## src/rtl/hmmm_loader_if.sv

```systemverilog
// rtl/hmmm_loader_if.sv - host strobe, readback, program-RAM and CPU control bundle
interface hmmm_loader_if #(
    parameter int DATA_W = 16,
    parameter int ADDR_W = 8
);
    logic              pgrm_addr;
    logic              pgrm_data;
    logic              pgrm_read;
    logic              pgrm_done;
    logic [DATA_W-1:0] io_in;
    logic [DATA_W-1:0] io_out;
    logic              io_valid;
    logic              mem_we;
    logic [ADDR_W-1:0] mem_addr;
    logic [DATA_W-1:0] mem_wdata;
    logic [DATA_W-1:0] mem_rdata;
    logic              cpu_hold;
    logic              cpu_rst;
    logic [ADDR_W:0]   load_count;
    logic              err;

    modport master (
        output pgrm_addr, pgrm_data, pgrm_read, pgrm_done, io_in, mem_rdata,
        input  io_out, io_valid, mem_we, mem_addr, mem_wdata,
        input  cpu_hold, cpu_rst, load_count, err
    );

    modport slave (
        input  pgrm_addr, pgrm_data, pgrm_read, pgrm_done, io_in, mem_rdata,
        output io_out, io_valid, mem_we, mem_addr, mem_wdata,
        output cpu_hold, cpu_rst, load_count, err
    );
endinterface

```

## src/rtl/hmmm_loader.sv

```systemverilog
// rtl/hmmm_loader.sv - host-driven program loader: writes/reads program RAM, holds then resets the CPU
module hmmm_loader #(
    parameter int DATA_W     = 16,
    parameter int ADDR_W     = 8,
    parameter int DEPTH      = 256,
    parameter int RST_CYCLES = 2
) (
    input logic          clk,
    input logic          rst,
    hmmm_loader_if.slave bus
);
    localparam int                CNT_W     = (RST_CYCLES > 1) ? $clog2(RST_CYCLES) : 1;
    localparam logic [CNT_W-1:0]  RCNT_LAST = CNT_W'(RST_CYCLES - 1);
    localparam logic [ADDR_W-1:0] PTR_LAST  = ADDR_W'(DEPTH - 1);
    localparam logic [ADDR_W:0]   CNT_MAX   = (ADDR_W + 1)'(DEPTH);
    localparam logic [31:0]       DEPTH_W   = 32'(DEPTH);

    typedef enum logic [1:0] {IDLE, LOAD, READ, RELEASE} state_t;

    state_t            state_q, state_d;
    logic [ADDR_W-1:0] ptr_q, ptr_d;
    logic [ADDR_W:0]   load_count_q, load_count_d;
    logic              err_q, err_d;
    logic              clear_pend_q, clear_pend_d;
    logic [CNT_W-1:0]  rcnt_q, rcnt_d;
    logic              mem_we_q, mem_we_d;
    logic [ADDR_W-1:0] mem_addr_q, mem_addr_d;
    logic [DATA_W-1:0] mem_wdata_q, mem_wdata_d;
    logic              io_valid_q, io_valid_d;
    logic [DATA_W-1:0] io_out_q, io_out_d;

    logic              ptr_wraps;
    logic [ADDR_W-1:0] ptr_inc;
    logic              addr_ok;

    assign ptr_wraps = (ptr_q == PTR_LAST);
    assign ptr_inc   = ptr_wraps ? '0 : ptr_q + ADDR_W'(1);
    assign addr_ok   = ({32'b0, bus.io_in} < {{DATA_W{1'b0}}, DEPTH_W});

    always_comb begin
        state_d      = state_q;
        ptr_d        = ptr_q;
        load_count_d = load_count_q;
        err_d        = err_q;
        clear_pend_d = clear_pend_q;
        rcnt_d       = rcnt_q;
        mem_we_d     = 1'b0;
        mem_addr_d   = mem_addr_q;
        mem_wdata_d  = mem_wdata_q;
        io_valid_d   = 1'b0;
        io_out_d     = io_out_q;

        case (state_q)
            IDLE, LOAD: begin
                if (bus.pgrm_addr) begin
                    state_d = LOAD;
                    if (addr_ok) begin
                        ptr_d = bus.io_in[ADDR_W-1:0];
                    end else begin
                        err_d = 1'b1;
                    end
                end else if (bus.pgrm_data) begin
                    state_d     = LOAD;
                    mem_we_d    = 1'b1;
                    mem_addr_d  = ptr_q;
                    mem_wdata_d = bus.io_in;
                    ptr_d       = ptr_inc;
                    err_d       = err_q | ptr_wraps;
                    clear_pend_d = 1'b0;
                    // The count from the previous load survives release until new data arrives.
                    if (clear_pend_q) begin
                        load_count_d = (ADDR_W + 1)'(1);
                    end else if (load_count_q != CNT_MAX) begin
                        load_count_d = load_count_q + (ADDR_W + 1)'(1);
                    end
                end else if (bus.pgrm_read) begin
                    state_d    = READ;
                    mem_addr_d = ptr_q;
                end else if (bus.pgrm_done && (state_q == LOAD)) begin
                    state_d = RELEASE;
                    rcnt_d  = '0;
                end
            end
            READ: begin
                // First READ cycle presents the address; second one returns RAM data on io_out.
                if (!io_valid_q) begin
                    io_valid_d = 1'b1;
                end else begin
                    state_d  = LOAD;
                    io_out_d = bus.mem_rdata;
                    ptr_d    = ptr_inc;
                    err_d    = err_q | ptr_wraps;
                end
            end
            RELEASE: begin
                if (rcnt_q == RCNT_LAST) begin
                    state_d      = IDLE;
                    ptr_d        = '0;
                    clear_pend_d = 1'b1;
                end else begin
                    rcnt_d = rcnt_q + CNT_W'(1);
                end
            end
            default: state_d = IDLE;
        endcase
    end

    always_ff @(posedge clk or negedge rst) begin
        if (!rst) begin
            state_q      <= IDLE;
            ptr_q        <= '0;
            load_count_q <= '0;
            err_q        <= 1'b0;
            clear_pend_q <= 1'b0;
            rcnt_q       <= '0;
            mem_we_q     <= 1'b0;
            mem_addr_q   <= '0;
            mem_wdata_q  <= '0;
            io_valid_q   <= 1'b0;
            io_out_q     <= '0;
        end else begin
            state_q      <= state_d;
            ptr_q        <= ptr_d;
            load_count_q <= load_count_d;
            err_q        <= err_d;
            clear_pend_q <= clear_pend_d;
            rcnt_q       <= rcnt_d;
            mem_we_q     <= mem_we_d;
            mem_addr_q   <= mem_addr_d;
            mem_wdata_q  <= mem_wdata_d;
            io_valid_q   <= io_valid_d;
            io_out_q     <= io_out_d;
        end
    end

    assign bus.mem_we     = mem_we_q;
    assign bus.mem_addr   = mem_addr_q;
    assign bus.mem_wdata  = mem_wdata_q;
    assign bus.io_valid   = io_valid_q;
    assign bus.io_out     = io_valid_q ? bus.mem_rdata : io_out_q;
    assign bus.cpu_hold   = (state_q != IDLE);
    assign bus.cpu_rst    = (state_q == RELEASE);
    assign bus.load_count = load_count_q;
    assign bus.err        = err_q;
endmodule

```

## src/flat_wrapper.sv

```systemverilog
// flat-port wrapper written by rule: the top's interface ports become plain ports
module hmmm_loader_flat 
#(
    parameter int DATA_W     = 16,
    parameter int ADDR_W     = 8,
    parameter int DEPTH      = 256,
    parameter int RST_CYCLES = 2
)
  (clk, rst, bus_pgrm_addr, bus_pgrm_data, bus_pgrm_read, bus_pgrm_done, bus_io_in, bus_mem_rdata, bus_io_out, bus_io_valid, bus_mem_we, bus_mem_addr, bus_mem_wdata, bus_cpu_hold, bus_cpu_rst, bus_load_count, bus_err);
  hmmm_loader_if #(.DATA_W(DATA_W), .ADDR_W(ADDR_W)) bus_i ();
  input logic clk;
  input logic rst;
  input wire logic [$bits(bus_i.pgrm_addr)-1:0] bus_pgrm_addr;
  input wire logic [$bits(bus_i.pgrm_data)-1:0] bus_pgrm_data;
  input wire logic [$bits(bus_i.pgrm_read)-1:0] bus_pgrm_read;
  input wire logic [$bits(bus_i.pgrm_done)-1:0] bus_pgrm_done;
  input wire logic [$bits(bus_i.io_in)-1:0] bus_io_in;
  input wire logic [$bits(bus_i.mem_rdata)-1:0] bus_mem_rdata;
  output wire logic [$bits(bus_i.io_out)-1:0] bus_io_out;
  output wire logic [$bits(bus_i.io_valid)-1:0] bus_io_valid;
  output wire logic [$bits(bus_i.mem_we)-1:0] bus_mem_we;
  output wire logic [$bits(bus_i.mem_addr)-1:0] bus_mem_addr;
  output wire logic [$bits(bus_i.mem_wdata)-1:0] bus_mem_wdata;
  output wire logic [$bits(bus_i.cpu_hold)-1:0] bus_cpu_hold;
  output wire logic [$bits(bus_i.cpu_rst)-1:0] bus_cpu_rst;
  output wire logic [$bits(bus_i.load_count)-1:0] bus_load_count;
  output wire logic [$bits(bus_i.err)-1:0] bus_err;
  assign bus_i.pgrm_addr = bus_pgrm_addr;
  assign bus_i.pgrm_data = bus_pgrm_data;
  assign bus_i.pgrm_read = bus_pgrm_read;
  assign bus_i.pgrm_done = bus_pgrm_done;
  assign bus_i.io_in = bus_io_in;
  assign bus_i.mem_rdata = bus_mem_rdata;
  assign bus_io_out = bus_i.io_out;
  assign bus_io_valid = bus_i.io_valid;
  assign bus_mem_we = bus_i.mem_we;
  assign bus_mem_addr = bus_i.mem_addr;
  assign bus_mem_wdata = bus_i.mem_wdata;
  assign bus_cpu_hold = bus_i.cpu_hold;
  assign bus_cpu_rst = bus_i.cpu_rst;
  assign bus_load_count = bus_i.load_count;
  assign bus_err = bus_i.err;
  hmmm_loader #(.DATA_W(DATA_W), .ADDR_W(ADDR_W), .DEPTH(DEPTH), .RST_CYCLES(RST_CYCLES)) u_core (.clk(clk), .rst(rst), .bus(bus_i));
endmodule
```

## config.mk

```make
export PLATFORM = asap7
export DESIGN_NAME = hmmm_loader_flat
export DESIGN_NICKNAME = d
export VERILOG_FILES = /design/src/rtl/hmmm_loader_if.sv /design/src/rtl/hmmm_loader.sv /design/src/flat_wrapper.sv
export SDC_FILE = /design/constraint.sdc
export NUM_CORES = 1
export LEC_CHECK = 0
export BUFFER_PORTS_ARGS = -buffer_cell BUFx2_ASAP7_75t_R
export CORE_UTILIZATION = 46
export CORNER = TC
export CTS_CLUSTER_SIZE = 10
export DETAILED_ROUTE_END_ITERATION = 10
export PLACE_DENSITY = 0.83
export SYNTH_ARGS = -nofsm -noshare
export SYNTH_HDL_FRONTEND = slang
export SYNTH_SLANG_ARGS = --single-unit
```

## constraint.sdc

```tcl
# times in ps, capacitances in fF
create_clock -name clk -period 315 [get_ports clk]
set_input_delay 63 -clock clk [delete_from_list [all_inputs] [get_ports clk]]
set_output_delay 63 -clock clk [all_outputs]
set_load 5 [all_outputs]
```

==> metrics.cfg, run 1 <==
[logic_synthesis]
synth_area_per_cell_sq_um = 0.135
ys_seq_area_share_pct = 49.4
yosysWarnings = 1
synth_top_cell_by_area = DFFASRHQNx1
ys_seq_elements = 64
synthDominantCellAreaShare_pct = 49.4
syn_area_sq_um = 49.1
synth_cells = 365
netlist_top_cells_area = DFFASRHQNx1 49%, AO21x1 11%, OA21x2 7.9%, INVx1 6.2%, AND2x2 6.1%
yosysUniqueCellTypes = 28

[setup_path]
reg2regPathDepth = 5
start_kind = register
r2r_slack_ps = 10
end_kind = primary output
cp.required_ps = 252
crit_type = reg2out
r2r_end = u_core.bus.load_count[8]
arrival_ps = 243
r2r_start = u_core.bus.load_count[1]
crit_fanout = 16

[timing]
fin_crit_ps = 306
slew_headroom_pct = 67.6
slew_viol_final = 0
setup_violations = 0
finalSetupTns_ps = 0
finalCritPeriodShare_pct = 97.0
worst_slew_pin_slew_ps = 104
worst_clock_skew_ps = 5.31
fmax_mhz = 3270
hold_violations = 0
rsz0062_at_grt = no
holdWs_ps = 9.32

[grt]
grt_overflow_total = 0
grt_first_pass_wirelength_mm = 1.68
grt_use_total_pct = 8.53
grt_pass1_vias = 3644
grt_max_degree = 43

[place]
hpwl_microns = 784
io_buffers = 91
gp_congestion = 0.577

[cts]
holdBufCountCts = 0
clockBufferDepth = 2
clk_latency_ps = 61
cts_made_buffers = 9
path_clk_slew_ps = 28
cts.sinks = 64
cts_tree = built
cts-htree-levels = 3
cts-root-buf = BUFx2

[flow_run]
max-cap-violations = 0

[routing]
drtPass1Iterations = 4
wl_m2_microns = 376
wl_m4_microns = 143
post_drt_wl_per_cell_microns = 1.72
drc = 0
wirelength_mm = 1.03
vias = 3843
viasPerCell = 6.39
wl_m3_microns = 477
drtIter0Drc = 113
ant_nets = 0

[finish]
layout_common_cells = 101 x BUFx2, 69 x INVx1, 64 x DFFASRHQNx1, 64 x TIEHIx1, 60 x AO21x1
syn2layout_area_growth_pct = 26.1
n_antenna_cell = 0
nNetsFinal = 563
layout-drive-gt1-share_pct = 38.7
final_common_cell = BUFx2

[floorplan]
initial_utilization_pct = 47.9
ios = 92
core_area_sq_um = 102
fp.dieH_microns = 12.3
fp-row-count = 37
dieArea_sq_um = 152
die_w_microns = 12.3

[power]
p_clk_share_pct = 9.6
internal_power_w = 0.000839
p_sw_w = 0.000639
power_frac_comb_pct = 60.4
swShare_pct = 43.2
leakage_nw = 42.2
cellPowerDensity_nw_per_um2 = 23900
vdd_ir_drop_max_uv = 7500
seqPwrFrac_pct = 30.0

[worst_hold_path]
hold_path.class = in2async

[run_status]
status = complete, no violations

==> synth_stat cells, drive strengths merged <==
cell type	number
AND3	4
OR4	5
NOR2	6
OA21	38
AND4	1
OA211	5
XNOR2	2
NAND2	16
AO221	1
AO21	60
OA22	1
AOI21	3
TIEHI	1
BUF	21
OAI22	2
DFFASRHQN	64
OR5	2
OAI21	2
AO22	5
AND5	1
OR2	2
INV	71
OR3	8
AND2	34
AO32	9
AOI22	1
==> worst max-delay path, stage by stage, from the launching register on <==
cell and delay [ps]:
DFFASRHQNx1 71, BUFx6f 30, AND2x2 24, AO21x1 25, BUFx2 29
==> stage by stage <==
stage | cell area, sq um | instances | util, % | total power [W] | setup slack [ps]
after floorplan | 51.9 | 428 | - | 0.00114 | 23.0
after global placement | 60.4 | 586 | 58.9 | 0.00132 | 21.1
after detailed placement | 60.4 | 586 | 58.9 | 0.00133 | 16.5
after CTS | 61.9 | 601 | 60.4 | 0.00148 | 3.11
after global routing | 62.0 | 601 | 60.4 | 0.00153 | 0.197
final | 62.0 | 601 | 60.4 | 0.00148 | 9.35
==> power groups by stage <==
stage	logic (W)	clock network [W]	registers, W
after global placement	0.000873	0	0.000450
final	0.000893	0.000142	0.000443
after detailed placement	0.000883	0	0.000452
after floorplan	0.000696	0	0.000444
after CTS	0.000894	0.000143	0.000443
after global routing	0.000932	0.000152	0.000449
==> flip-flops by register name (all words and copies together), names as in the netlist <==
signal and cells:
u_core.bus.mem_wdata 16, u_core.io_out_q 16, u_core.bus.load_count 9, u_core.bus.mem_addr 8, u_core.ptr_q 8, u_core.state_q 2
u_core.bus.err 1, u_core.bus.io_valid 1, u_core.bus.mem_we 1, u_core.clear_pend_q 1, u_core.rcnt_q 1
==> cells by family after synthesis <==
logic type / share of synthesized area, %
AO/OA/AOI/OAI: 25.9
XOR/XNOR: 0.653
buffers and inverters: 9.53
flip-flops: 49.4
other: 0.0890
AND/OR/NAND/NOR: 14.4
==> cell type report <==
cell class	count	area, sq um
Clock buffer	13	1.28
Fill cell	563	40.5
Inverter	71	3.16
Multi-Input combinational cell	208	20.1
Sequential cell	64	24.3
Tap cell	74	2.16
Tie cell	64	2.80
Timing Repair Buffer	107	8.15
==> routing by layer <==
layer	up-vias	share of wire [%]	global-route usage (%)
M4	45	14	3.89
M6	0	0	0
M3	267	46	16.3
M5	0	3.6	2.76
M1	1452	-	-
M2	2079	36	19.3
M7	-	0	0
==> worst max-delay path by stage <==
stage / startpoint / end / slack (ps) / cells past startpoint
after floorplan: u_core.bus.load_count[0] / u_core.bus.load_count[8] / 23 / 5
after CTS: u_core.bus.io_valid / bus_io_out[10] / 3 / 4
final: u_core.bus.io_valid / bus_io_out[10] / 9 / 4
after global placement: u_core.bus.load_count[1] / u_core.bus.load_count[8] / 21 / 5
after global routing: u_core.bus.io_valid / bus_io_out[14] / 0.2 / 4
after detailed placement: u_core.bus.load_count[1] / u_core.bus.load_count[8] / 16 / 5
==> timing repair <==
item / 4_1_cts / 5_1_grt
resized for setup: 1 / 4
endpoints found under the setup margin: 17 / 16
setup buffers: 2 / 0
(Power assumes the default switching activity.)
==> run 2: changes to the inputs <==
- CORE_UTILIZATION: 46 -> 40
- PLACE_DENSITY: 0.83 -> 0.76
==> run 2 against run 1 <==
  * Clock skew shrank 0.88 ps
  * Cell area grew 1.3%
  * Critical path type unchanged
  * Sequential power is essentially flat
  * Hold slack gained 2.9 ps
  * Core utilization shrank 7.7 points
  * Maximum frequency grew 0.43%
  * Die area grew 12%
  * Register-to-register slack gained 13 ps
  * Combinational power is essentially flat
  * Critical path depth is the same
  * Global-route usage shrank 0.98 points
  * Highest routed layer unchanged
  * Non-clock buffer count grew 2
==> metrics.cfg, run 2 (synthesis gave the netlist of run 1 again) <==
[routing]
post_drt_wl_per_cell_microns = 1.70
drtPass1Iterations = 4
ant_nets = 0
wirelength_mm = 1.04
viasPerCell = 6.18
vias = 3784
drc = 0
drtIter0Drc = 88

[timing]
worst_clock_skew_ps = 4.43
rsz0062_at_grt = no
finalSetupTns_ps = 0
worst_slew_pin_slew_ps = 127
holdWs_ps = 12.2
finalCritPeriodShare_pct = 96.6
setup_violations = 0
slew_viol_final = 0
fmax_mhz = 3290
hold_violations = 0
fin_crit_ps = 304
slew_headroom_pct = 60.4

[setup_path]
crit_type = reg2out
cp_slowest_stage_delay_ps = 67
start_kind = register
cp_slowest_cell = DFFASRHQNx1
end_kind = primary output
path_cells = BUFx4f -> AND2x2 -> AO21x1 -> BUFx2
cp.required_ps = 252
arrival_ps = 241
cp_num_buf_inv = 2
crit_fanout = 15
critPathTopFamily = flip-flops

[floorplan]
initial_utilization_pct = 41.3
fp.dieH_microns = 13.1
core_area_sq_um = 119
fp-row-count = 40
ios = 92
die_w_microns = 13.1
dieArea_sq_um = 171

[cts]
clk_latency_ps = 63
holdBufCountCts = 0
cts-root-buf = BUFx4
cts.sinks = 64
cts-htree-levels = 3
cts_made_buffers = 9
path_clk_slew_ps = 24
clockBufferDepth = 2
cts_tree = built

[grt]
grt_use_total_pct = 7.55
grt_pass1_vias = 3562
grt_max_degree = 65
grt_first_pass_wirelength_mm = 1.67
grt_overflow_total = 0

[run_status]
status = complete, no violations

[finish]
n_antenna_cell = 0
layout_common_cells = 91 x BUFx2, 69 x INVx1, 64 x DFFASRHQNx1, 64 x TIEHIx1, 60 x AO21x1
final_common_cell = BUFx2
design_area_sq_um = 62.8
fill_cells = 628
layout-drive-gt1-share_pct = 39.3
syn2layout_area_growth_pct = 27.8
nNetsFinal = 565

[worst_hold_path]
hold_path.class = in2async

[place]
hpwl_microns = 784
gp_congestion = 0.570
io_buffers = 91
dpl_cell_area_sq_um = 60.7

[flow_run]
max-cap-violations = 0

[power]
cellPowerDensity_nw_per_um2 = 24100
power.total_w = 0.00151
leakage_nw = 43.1
vdd_ir_drop_max_uv = 9420

## run 2: changes by cell type in the layout (fill, tap and decap cells not counted), moves of 2 or more
cell | previous run | this run
BUFx4 | 0 | 9
BUFx3 | 14 | 16
BUFx2 | 101 | 91
INVx5 | 0 | 2
INVx3 | 0 | 2
BUFx8 | 2 | 0
## run 2: what timing repair did
item	4_1_cts	5_1_grt
endpoints found under the setup margin	17	7
gates resized for setup	1	2
endpoints found under the hold margin	0	0
setup buffers	2	0
## run 2: path summary, 6_finish.rpt
check / from / end / slack [ps] / cells past startpoint
setup / recovery: u_core.bus.io_valid / bus_io_out[11] / 11 / 4
min in group clk: bus_io_in[9] / u_core.bus.mem_wdata[9] / 22 / 2
setup reg to reg: u_core.bus.load_count[1] / u_core.bus.load_count[8] / 22 / 5
max in group asynchronous: rst / u_core.bus.io_valid / 256 / 2
hold reg to reg: u_core.bus.err / u_core.bus.err / 55 / 1
hold / removal: rst / u_core.bus.mem_wdata[15] / 12 / 2
## run 2: layer usage
layer | track usage (%) | wire, microns | share of wire, %
M4 | 4.55 | 158 | 15
M5 | 1.83 | 32 | 3.1
M2 | 16.8 | 368 | 35
M3 | 14.2 | 480 | 46
M6 | 0 | 0 | 0
M7 | 0 | 0 | 0
## run 2: cell type report
type	instances	area, sq um	share of cell area, %
timing repair buffer	109	8.30	13.2
clock inverter	5	0.452	0.720
multi-input combinational	208	20.1	32.1
tap	80	2.33	3.72
inverter	71	3.15	5.02
sequential	64	24.3	38.7
tie	64	2.80	4.46
clock buffer	11	1.33	2.11
## run 2: per-stage QoR
stage | util [%] | setup WS [ps] | cells
final | 52.7 | 10.7 | 612
after global routing | 52.7 | 0.365 | 612
after CTS | 52.7 | 8.94 | 612
after detailed placement | 51.1 | 25.2 | 594
after global placement | 51.1 | 30.3 | 594
after floorplan | - | 23.0 | 428
## run 2: worst register-to-register path: stages (launching register included)
cell         delay, ps
DFFASRHQNx1         72
OR3x1               42
OR5x1               54
OR4x1               52
OR3x1               32
OA211x2             37
## run 2: where the power goes
part	internal, W	switching (W)
Sequential	0.000387	0.0000555
Combinational	0.000385	0.000505
Clock	0.0000859	0.0000948
Total	0.000859	0.000655
==> run 3: changes to the inputs <==
- BUFFER_PORTS_ARGS: -buffer_cell BUFx2_ASAP7_75t_R -> -buffer_cell BUFx4_ASAP7_75t_R
==> run 3 against run 2 <==
  * Sequential power rose by 0.9%
  * Cell area rose by 4.4%
  * Non-clock buffer count fell by 4
  * Count of clock-buffer cells in the layout rose by 5
  * Combinational power is 7.5% higher
  * Maximum frequency decreased by 0.19%
  * Hold slack improved by 9.5 ps
  * Cell count down 0.65%
  * Core utilization grew 2.3 points
  * Setup slack got worse by 0.59 ps
  * Global-route usage increased by 0.095 points
  * Via count rose by 1.3%
  * Largest power group unchanged
==> metrics.cfg, run 3 (synthesis gave the netlist of run 1 again) <==
[run_status]
status = complete, no violations

[finish]
n_antenna_cell = 0
design_area_sq_um = 65.5
nNetsFinal = 561
layout_common_cells = 100 x BUFx4, 69 x INVx1, 64 x DFFASRHQNx1, 64 x TIEHIx1, 60 x AO21x1
syn2layout_area_growth_pct = 33.4
layout-drive-gt1-share_pct = 38.8
final_common_cell = BUFx4

[floorplan]
dieArea_sq_um = 171
initial_utilization_pct = 41.3
ios = 92
fp.dieH_microns = 13.1
fp-row-count = 40
die_w_microns = 13.1
core_area_sq_um = 119

[power]
swShare_pct = 39.8
power.total_w = 0.00162
vdd_ir_drop_max_uv = 10500
leakage_nw = 48.5
seqPwrFrac_pct = 27.6
p_sw_w = 0.000643
power_frac_comb_pct = 59.2
internal_power_w = 0.000973
cellPowerDensity_nw_per_um2 = 24700
p_clk_share_pct = 13.1

[routing]
post_drt_wl_per_cell_microns = 1.71
viasPerCell = 6.31
drc = 0
drtIter0Drc = 83
ant_nets = 0
wirelength_mm = 1.04
drtPass1Iterations = 4
vias = 3834

[cts]
cts-root-buf = BUFx4
cts_made_buffers = 9
clk_latency_ps = 61
clockBufferDepth = 2
cts-htree-levels = 3
holdBufCountCts = 0
cts_tree = built
cts.sinks = 64
path_clk_slew_ps = 20

[timing]
slew_headroom_pct = 47.3
finalSetupTns_ps = 0
setup_ws_ps = 10.1
finalCritPeriodShare_pct = 96.8
hold_violations = 0
rsz0062_at_grt = no
fmax_mhz = 3280
worst_slew_pin_slew_ps = 169
worst_clock_skew_ps = 3.62
fin_crit_ps = 305
setup_violations = 0
slew_viol_final = 0

[setup_path]
cp.required_ps = 252
cp_slowest_cell = DFFASRHQNx1
start_kind = register
path_cells = BUFx6f -> AND2x2 -> AO21x1 -> BUFx4
crit_type = reg2out
reg2regPathDepth = 5
crit_fanout = 17
arrival_ps = 242
cp_slowest_stage_delay_ps = 67
end_kind = primary output

[place]
dpl_worst_slack_ps = 15.8
io_buffers = 91
hpwl_microns = 774
dpl_cell_area_sq_um = 63.0
gp_congestion = 0.560

[worst_hold_path]
hold_path.class = in2async

[grt]
grt_pass1_vias = 3599
grt_first_pass_wirelength_mm = 1.68
grt_max_degree = 65
grt_overflow_total = 0
grt_use_total_pct = 7.65

[flow_run]
max-cap-violations = 0

==> run 3: cell types whose count changed in the layout (fill, tap and decap cells not counted), moves of 2 or more <==
cell | before | now
BUFx2 | 91 | 0
BUFx4 | 9 | 100
BUFx8 | 0 | 5
BUFx3 | 16 | 12
INVx4 | 2 | 0
INVx5 | 2 | 0
==> run 3: through the flow <==
step,util (%),hold slack (ps),std cells
2_1_floorplan,-,41.8,428
3_5_place_dp,52.9,55.7,589
4_1_cts,55.0,29.5,608
5_1_grt,55.1,28.1,608
6_report,55.1,21.7,608
3_3_place_gp,52.9,55.7,589
==> run 3: metal layers <==
layer / global-route usage [%] / routed length (microns)
M5: 2.52 / 30
M6: 0 / 0
M3: 14.2 / 476
M4: 3.44 / 130
M7: 0 / 0
M2: 17.7 / 404
==> run 3: worst max-delay path, delay by kind of cell (launching register included) <==
family / cells / cell delay [ps]
DFF: 1 / 67
buffers and inverters: 2 / 62
AOI/OAI and AO/OA: 1 / 25
and+or+nand+nor: 1 / 25
==> run 3: timing repair <==
action                                 4_1_cts  5_1_grt
pin swaps                                    0        0
setup endpoints to repair                   18       16
endpoints found under the hold margin        0        0
cloned                                       0        0
setup buffers                                3        0
gates resized for setup                      1        3
==> run 3: final timing paths <==
check,endpoint,slack (ps),start
max,bus_io_out[8],10,u_core.bus.io_valid
min,u_core.bus.mem_wdata[10],22,rst
max reg2reg,u_core.bus.load_count[8],12,u_core.bus.load_count[1]
min reg2reg,u_core.bus.err,54,u_core.bus.err
max in group asynchronous,u_core.ptr_q[7],243,rst
min in group clk,u_core.bus.mem_wdata[9],32,bus_io_in[9]
==> run 3: power groups by stage <==
| stage | logic, W | clock network, W | registers (W) |
|---|---|---|---|
| 2_1_floorplan | 0.000696 | 0 | 0.000444 |
| 3_3_place_gp | 0.000936 | 0 | 0.000457 |
| 3_5_place_dp | 0.000942 | 0 | 0.000459 |
| 4_1_cts | 0.000960 | 0.000215 | 0.000447 |
| 5_1_grt | 0.000998 | 0.000223 | 0.000453 |
| 6_report | 0.000957 | 0.000212 | 0.000447 |
==> run 3: area by class of cell <==
type / count / area [sq um]
well taps: 80 / 2.33
multi-input cells: 208 / 20.1
inverters: 71 / 3.15
flip-flops and latches: 64 / 24.3
tie cells: 64 / 2.80
clock buffers: 16 / 2.20
fillers: 644 / 53.5
repair buffers: 105 / 10.6
